## src/rtl/logic_reduce_pkg.sv

```systemverilog
// Shared mode encodings, FSM states and operator helper
// for the framed logic-reduction block.
package logic_reduce_pkg;

  localparam logic [1:0] MODE_OR  = 2'b00;
  localparam logic [1:0] MODE_AND = 2'b01;
  localparam logic [1:0] MODE_XOR = 2'b10;
  localparam logic [1:0] MODE_NOR = 2'b11;

  typedef enum logic {
    ACC = 1'b0,
    OUT = 1'b1
  } state_t;

  function automatic logic [1:0] base_op(
    input logic [1:0] m
  );
    return (m == MODE_NOR) ? MODE_OR : m;
  endfunction

endpackage

```

## src/rtl/logic_reduce_word.sv

```systemverilog
// Combinational per-word reduction and popcount.
// Popcount exists only with LOGIC_REDUCE_ONES_EN.
import logic_reduce_pkg::*;

module logic_reduce_word #(
  parameter int WIDTH = 3
) (
  input  logic [WIDTH-1:0]           data,
  input  logic [1:0]                 op,
  output logic                       red
`ifdef LOGIC_REDUCE_ONES_EN
  ,
  output logic [$clog2(WIDTH+1)-1:0] pop
`endif
);

  // reduce the word with the base operator
  always_comb begin
    red = 1'b0;
    case (op)
      MODE_AND: red = &data;
      MODE_XOR: red = ^data;
      default:  red = |data;
    endcase
  end

`ifdef LOGIC_REDUCE_ONES_EN
  localparam int PW = $clog2(WIDTH+1);

  // count the set bits of the word
  always_comb begin
    pop = '0;
    for (int i = 0; i < WIDTH; i++) begin
      pop = pop + PW'(data[i]);
    end
  end
`endif

endmodule

```

## src/rtl/logic_reduce_frame.sv

```systemverilog
// Frame-wise OR/AND/XOR/NOR reduction with valid/ready I/O.
// Optional out_ones popcount: LOGIC_REDUCE_ONES_EN.
import logic_reduce_pkg::*;

module logic_reduce_frame #(
  parameter int WIDTH = 3,
  parameter int CNT_W = 8
) (
  input  logic             clk,
  input  logic             rst_n,
  input  logic             in_valid,
  output logic             in_ready,
  input  logic [WIDTH-1:0] in_data,
  input  logic             in_last,
  input  logic [1:0]       mode,
  output logic             out_valid,
  input  logic             out_ready,
  output logic             out_y,
  output logic [CNT_W-1:0] out_beats,
  output logic             out_ovf
`ifdef LOGIC_REDUCE_ONES_EN
  ,
  output logic [CNT_W+$clog2(WIDTH+1)-1:0] out_ones
`endif
);

  localparam logic [CNT_W-1:0] CNT_MAX = '1;

  state_t           state_q, state_d;
  logic             acc_q, acc_d;
  logic [CNT_W-1:0] cnt_q, cnt_d;
  logic             ovf_q, ovf_d;
  logic [1:0]       mode_q, mode_d;
  logic             ov_q, ov_d;
  logic             y_q, y_d;
  logic [CNT_W-1:0] beats_q, beats_d;
  logic             oovf_q, oovf_d;

  logic       accept;
  logic       first;
  logic [1:0] mode_eff;
  logic [1:0] op;
  logic       red;

  assign in_ready  = (state_q == ACC);
  assign accept    = in_valid && in_ready;
  assign first     = (cnt_q == '0);
  assign mode_eff  = first ? mode : mode_q;
  assign op        = base_op(mode_eff);
  assign out_valid = ov_q;
  assign out_y     = y_q;
  assign out_beats = beats_q;
  assign out_ovf   = oovf_q;

`ifdef LOGIC_REDUCE_ONES_EN
  localparam int PW  = $clog2(WIDTH+1);
  localparam int OW  = CNT_W + PW;
  localparam int OW1 = OW + 1;

  logic [PW-1:0] pop;
  logic [OW-1:0] ones_q, ones_d;
  logic [OW-1:0] oones_q, oones_d;
  logic [OW:0]   ones_sum;

  assign out_ones = oones_q;

  logic_reduce_word #(.WIDTH(WIDTH)) u_word (
    .data (in_data),
    .op   (op),
    .red  (red),
    .pop  (pop)
  );
`else
  logic_reduce_word #(.WIDTH(WIDTH)) u_word (
    .data (in_data),
    .op   (op),
    .red  (red)
  );
`endif

  // next state: accumulate beats, emit result, wait for consumer
  always_comb begin
    state_d = state_q;
    acc_d   = acc_q;
    cnt_d   = cnt_q;
    ovf_d   = ovf_q;
    mode_d  = mode_q;
    ov_d    = ov_q;
    y_d     = y_q;
    beats_d = beats_q;
    oovf_d  = oovf_q;
`ifdef LOGIC_REDUCE_ONES_EN
    ones_d   = ones_q;
    oones_d  = oones_q;
    ones_sum = {1'b0, ones_q} + OW1'(pop);
`endif
    case (state_q)
      ACC: begin
        if (accept) begin
          mode_d = mode_eff;
          if (first) begin
            acc_d = red;
          end else begin
            case (op)
              MODE_AND: acc_d = acc_q & red;
              MODE_XOR: acc_d = acc_q ^ red;
              default:  acc_d = acc_q | red;
            endcase
          end
          if (cnt_q == CNT_MAX) begin
            ovf_d = 1'b1;
          end else begin
            cnt_d = cnt_q + 1'b1;
          end
`ifdef LOGIC_REDUCE_ONES_EN
          if (first) begin
            ones_d = OW'(pop);
          end else begin
            ones_d = ones_sum[OW] ? '1 : ones_sum[OW-1:0];
          end
`endif
          if (in_last) begin
            state_d = OUT;
            ov_d    = 1'b1;
            y_d     = acc_d ^ (mode_eff == MODE_NOR);
            beats_d = cnt_d;
            oovf_d  = ovf_d;
`ifdef LOGIC_REDUCE_ONES_EN
            oones_d = ones_d;
`endif
          end
        end
      end
      OUT: begin
        if (out_ready) begin
          state_d = ACC;
          ov_d    = 1'b0;
          acc_d   = 1'b0;
          cnt_d   = '0;
          ovf_d   = 1'b0;
`ifdef LOGIC_REDUCE_ONES_EN
          ones_d  = '0;
`endif
        end
      end
      default: state_d = ACC;
    endcase
  end

  // state and output registers
  always_ff @(posedge clk or negedge rst_n) begin
    if (!rst_n) begin
      state_q <= ACC;
      acc_q   <= 1'b0;
      cnt_q   <= '0;
      ovf_q   <= 1'b0;
      mode_q  <= MODE_OR;
      ov_q    <= 1'b0;
      y_q     <= 1'b0;
      beats_q <= '0;
      oovf_q  <= 1'b0;
`ifdef LOGIC_REDUCE_ONES_EN
      ones_q  <= '0;
      oones_q <= '0;
`endif
    end else begin
      state_q <= state_d;
      acc_q   <= acc_d;
      cnt_q   <= cnt_d;
      ovf_q   <= ovf_d;
      mode_q  <= mode_d;
      ov_q    <= ov_d;
      y_q     <= y_d;
      beats_q <= beats_d;
      oovf_q  <= oovf_d;
`ifdef LOGIC_REDUCE_ONES_EN
      ones_q  <= ones_d;
      oones_q <= oones_d;
`endif
    end
  end

endmodule

```

## config.mk

```make
export PLATFORM = asap7
export DESIGN_NAME = logic_reduce_frame
export DESIGN_NICKNAME = d
export VERILOG_FILES = /design/src/rtl/logic_reduce_pkg.sv /design/src/rtl/logic_reduce_word.sv /design/src/rtl/logic_reduce_frame.sv
export SDC_FILE = /design/constraint.sdc
export NUM_CORES = 1
export LEC_CHECK = 0
export ABC_AREA = 0
export BUFFER_PORTS_ARGS = -buffer_cell BUFx4_ASAP7_75t_R
export CAP_MARGIN = 10
export CORE_AREA = 1 1 11.6 6.6
export CORNER = BC
export CTS_CLUSTER_DIAMETER = 40
export DETAILED_ROUTE_END_ITERATION = 10
export DIE_AREA = 0 0 12.6 7.6
export PLACE_DENSITY = 0.64
export SETUP_SLACK_MARGIN = 10.0
export SYNTH_ARGS = -nofsm -noshare
export SYNTH_HDL_FRONTEND = slang
export SYNTH_SLANG_ARGS = --single-unit
```

## constraint.sdc

```tcl
# times in ps, capacitances in fF
create_clock -name clk -period 306 [get_ports clk]
set_input_delay 45.9 -clock clk [delete_from_list [all_inputs] [get_ports clk]]
set_output_delay 45.9 -clock clk [all_outputs]
set_load 2 [all_outputs]
```

==> results.toml <==
[outcome]
status = "completed"

[run]
maxCapViolCount = 0

[routing]
drt_iter0_markers = 48
wl_m3_um = 161
m4_length_um = 51
first_pass_iters = 3
wl_per_cell_um = 1.70
vias = 1604
wl_m2_um = 186
via_per_inst = 6.68
drc = 0
ant_nets = 0
routed_wl_um = 408

[clock_tree]
hold_buffers = 0
clkSinkCount = 24
ctsLongestPathBuffers = 2
cts_tree = "built"
cts_buffers = 3
root_buffer = "BUFx2"
clkSlewWorstSetupHoldPaths_ps = 29
cts_resized = 0
clk_latency_ps = 38
htree_levels = 1
postCtsSetupBuffers = 0

[timing]
slew_viol_final = 0
min_period_ps = 246
setup_viol = 0
totalNegativeSetupSlack_ps = 0
whs_ps = 12.4
tightest_slew_ps = 87.6
slew_headroom_pct = 72.6
grt_setup_unrepaired = "no"
hold_violations = 0
period_share_pct = 80.4
skew_ps = 4.87
fmax_mhz = 4060

[worst_setup_path]
path_max_fanout = 9
required_ps = 332
critPathKind = "flip-flop to flip-flop"
arrival_ps = 272
end_kind = "flip-flop"
startpoint_type = "flip-flop"

[yosys]
synth_area_sq_um = 21.5
ys_ff_latch = 24
yosys-top-cells-area = "DFFASRHQNx1 (42%), AO21x1 (5.3%), INVx1 (5.1%), OA21x2 (4.7%), OAI21x1 (4.3%)"
synthArstFlopShare_pct = 100
seq_area_frac_synth_pct = 42.3
ys_top_cells_by_count = "INVx1 (25), DFFASRHQNx1 (24), AO21x1 (13)"
synth_warnings = 1
synth_top_cell_by_area = "DFFASRHQNx1"
post-synth-top-count-cell = "INVx1"
yosysUniqueCellTypes = 29
syn_inst = 157
ys.flop_type = "DFFASRHQNx1"
postSynthAreaPerCell_sq_um = 0.137
synth_top_area_share_pct = 42.3

[die]
die_h_um = 7.60
initial_core_util_pct = 37.8
io_pins = 22
die_width_um = 12.6
rows = 20
dieArea_sq_um = 95.8
core_region_area_sq_um = 56.9

[place]
hpwl_um = 314
routabilityCongestion = 0.531
dpl.cell_count = 236
place.port_buffers = 21

[hold_path]
hold_class = "input pin to async pin"

[power]
powerDensity_nw_per_um2 = 17600
power_uw = 452
p_leak_uw = 0.0124
ir_worst_vdd_uv = 6590

[global_routing]
globalRouteOverflowTotal = 0
grt_pass1_wl_um = 664
grt_max_degree = 25
grt_pass1_vias = 1359
track_usage_pct = 5.33

[layout]
drive_above_1_share_pct = 28.0
synthToLayoutAreaGrowth_pct = 19.8
diodes = 0
final_core_util_pct = 45.3
num-nets-final = 211
instances_no_fill = 240
## kinds of logic (layout without fill, tap and decap cells)
kind of cell	after synthesis	count (layout)	share of synthesized area, %
flip-flops	24	24	42.3
buffers and inverters	30	50	7.19
AO/OA/AOI/OAI	48	48	25.0
XOR/XNOR	3	3	2.24
other	1	24	0.204
AND/OR/NAND/NOR	51	51	23.1
## where the power goes
part / internal (uW) / switching (uW)
logic: 110 / 101
registers: 138 / 39.0
clock network: 28.1 / 35.9
## worst paths after layout
path / startpoint / end / slack [ps] / cells after the start
worst min-delay path: rst_n / out_beats[1] / 12 / 1
worst max register to register: cnt_q[0] / out_y / 60 / 6
max in group asynchronous: rst_n / cnt_q[5] / 280 / 1
min in group clk: out_ready / state_q / 14 / 2
worst min register to register: out_beats[2] / out_beats[2] / 38 / 1
worst max-delay path: cnt_q[0] / out_y / 60 / 6
## routing by layer
metal	part of all wire (%)	track usage, %
M3	39	8.18
M6	0	0
M7	0	0
M5	2.0	0.667
M4	13	2.41
M2	46	15.1
## cell usage in the layout (no fill, tap or decap), types with 3 or more instances in the layout
cell type	Yosys	final
NAND2x1	9	9
OAI21x1	8	8
BUFx2	3	3
OA21x2	10	10
NOR2x1	9	9
OR2x2	4	4
OA211x2	3	3
AO32x1	3	3
DFFASRHQNx1	24	24
BUFx4	0	21
AND4x2	5	5
XNOR2x2	3	3
AND3x1	5	5
INVx1	25	25
AND2x2	5	5
OR5x1	3	3
TIEHIx1	1	24
AO21x1	13	13
AOI21x1	5	5
OR3x1	6	6
## metrics by stage
stage / instance area [sq um] / setup WS [ps]
floorplan: 22.5 / 82.3
global placement: 25.4 / 65.7
detailed placement: 25.4 / 63.5
CTS: 25.7 / 61.4
global route: 25.7 / 53.5
finish: 25.7 / 59.9
## sequential cells by signal, summed over array words and instances, names as in the netlist
| register | flops |
|---|---|
| out_y | 1 |
| state_q | 1 |
| acc_q | 1 |
| out_ovf | 1 |
| cnt_q | 8 |
| ovf_q | 1 |
| mode_q | 2 |
| out_valid | 1 |
| out_beats | 8 |
## critical path, cell delays in order, from the launching register on
cell,delay [ps]
DFFASRHQNx1,67
AND4x2,43
AOI211x1,27
OA211x2,27
OR5x1,38
AND5x1,22
NOR3x1,9
## final cells by class
cell class	instances	area, sq um
fillers	266	31.1
multi-input cells	102	10.8
flip-flops and latches	24	9.10
repair buffers	21	2.14
well taps	40	1.17
inverters	25	1.09
tie cells	24	1.05
clock buffers	4	0.394
No activity file was read; power rests on OpenSTA's default activity.
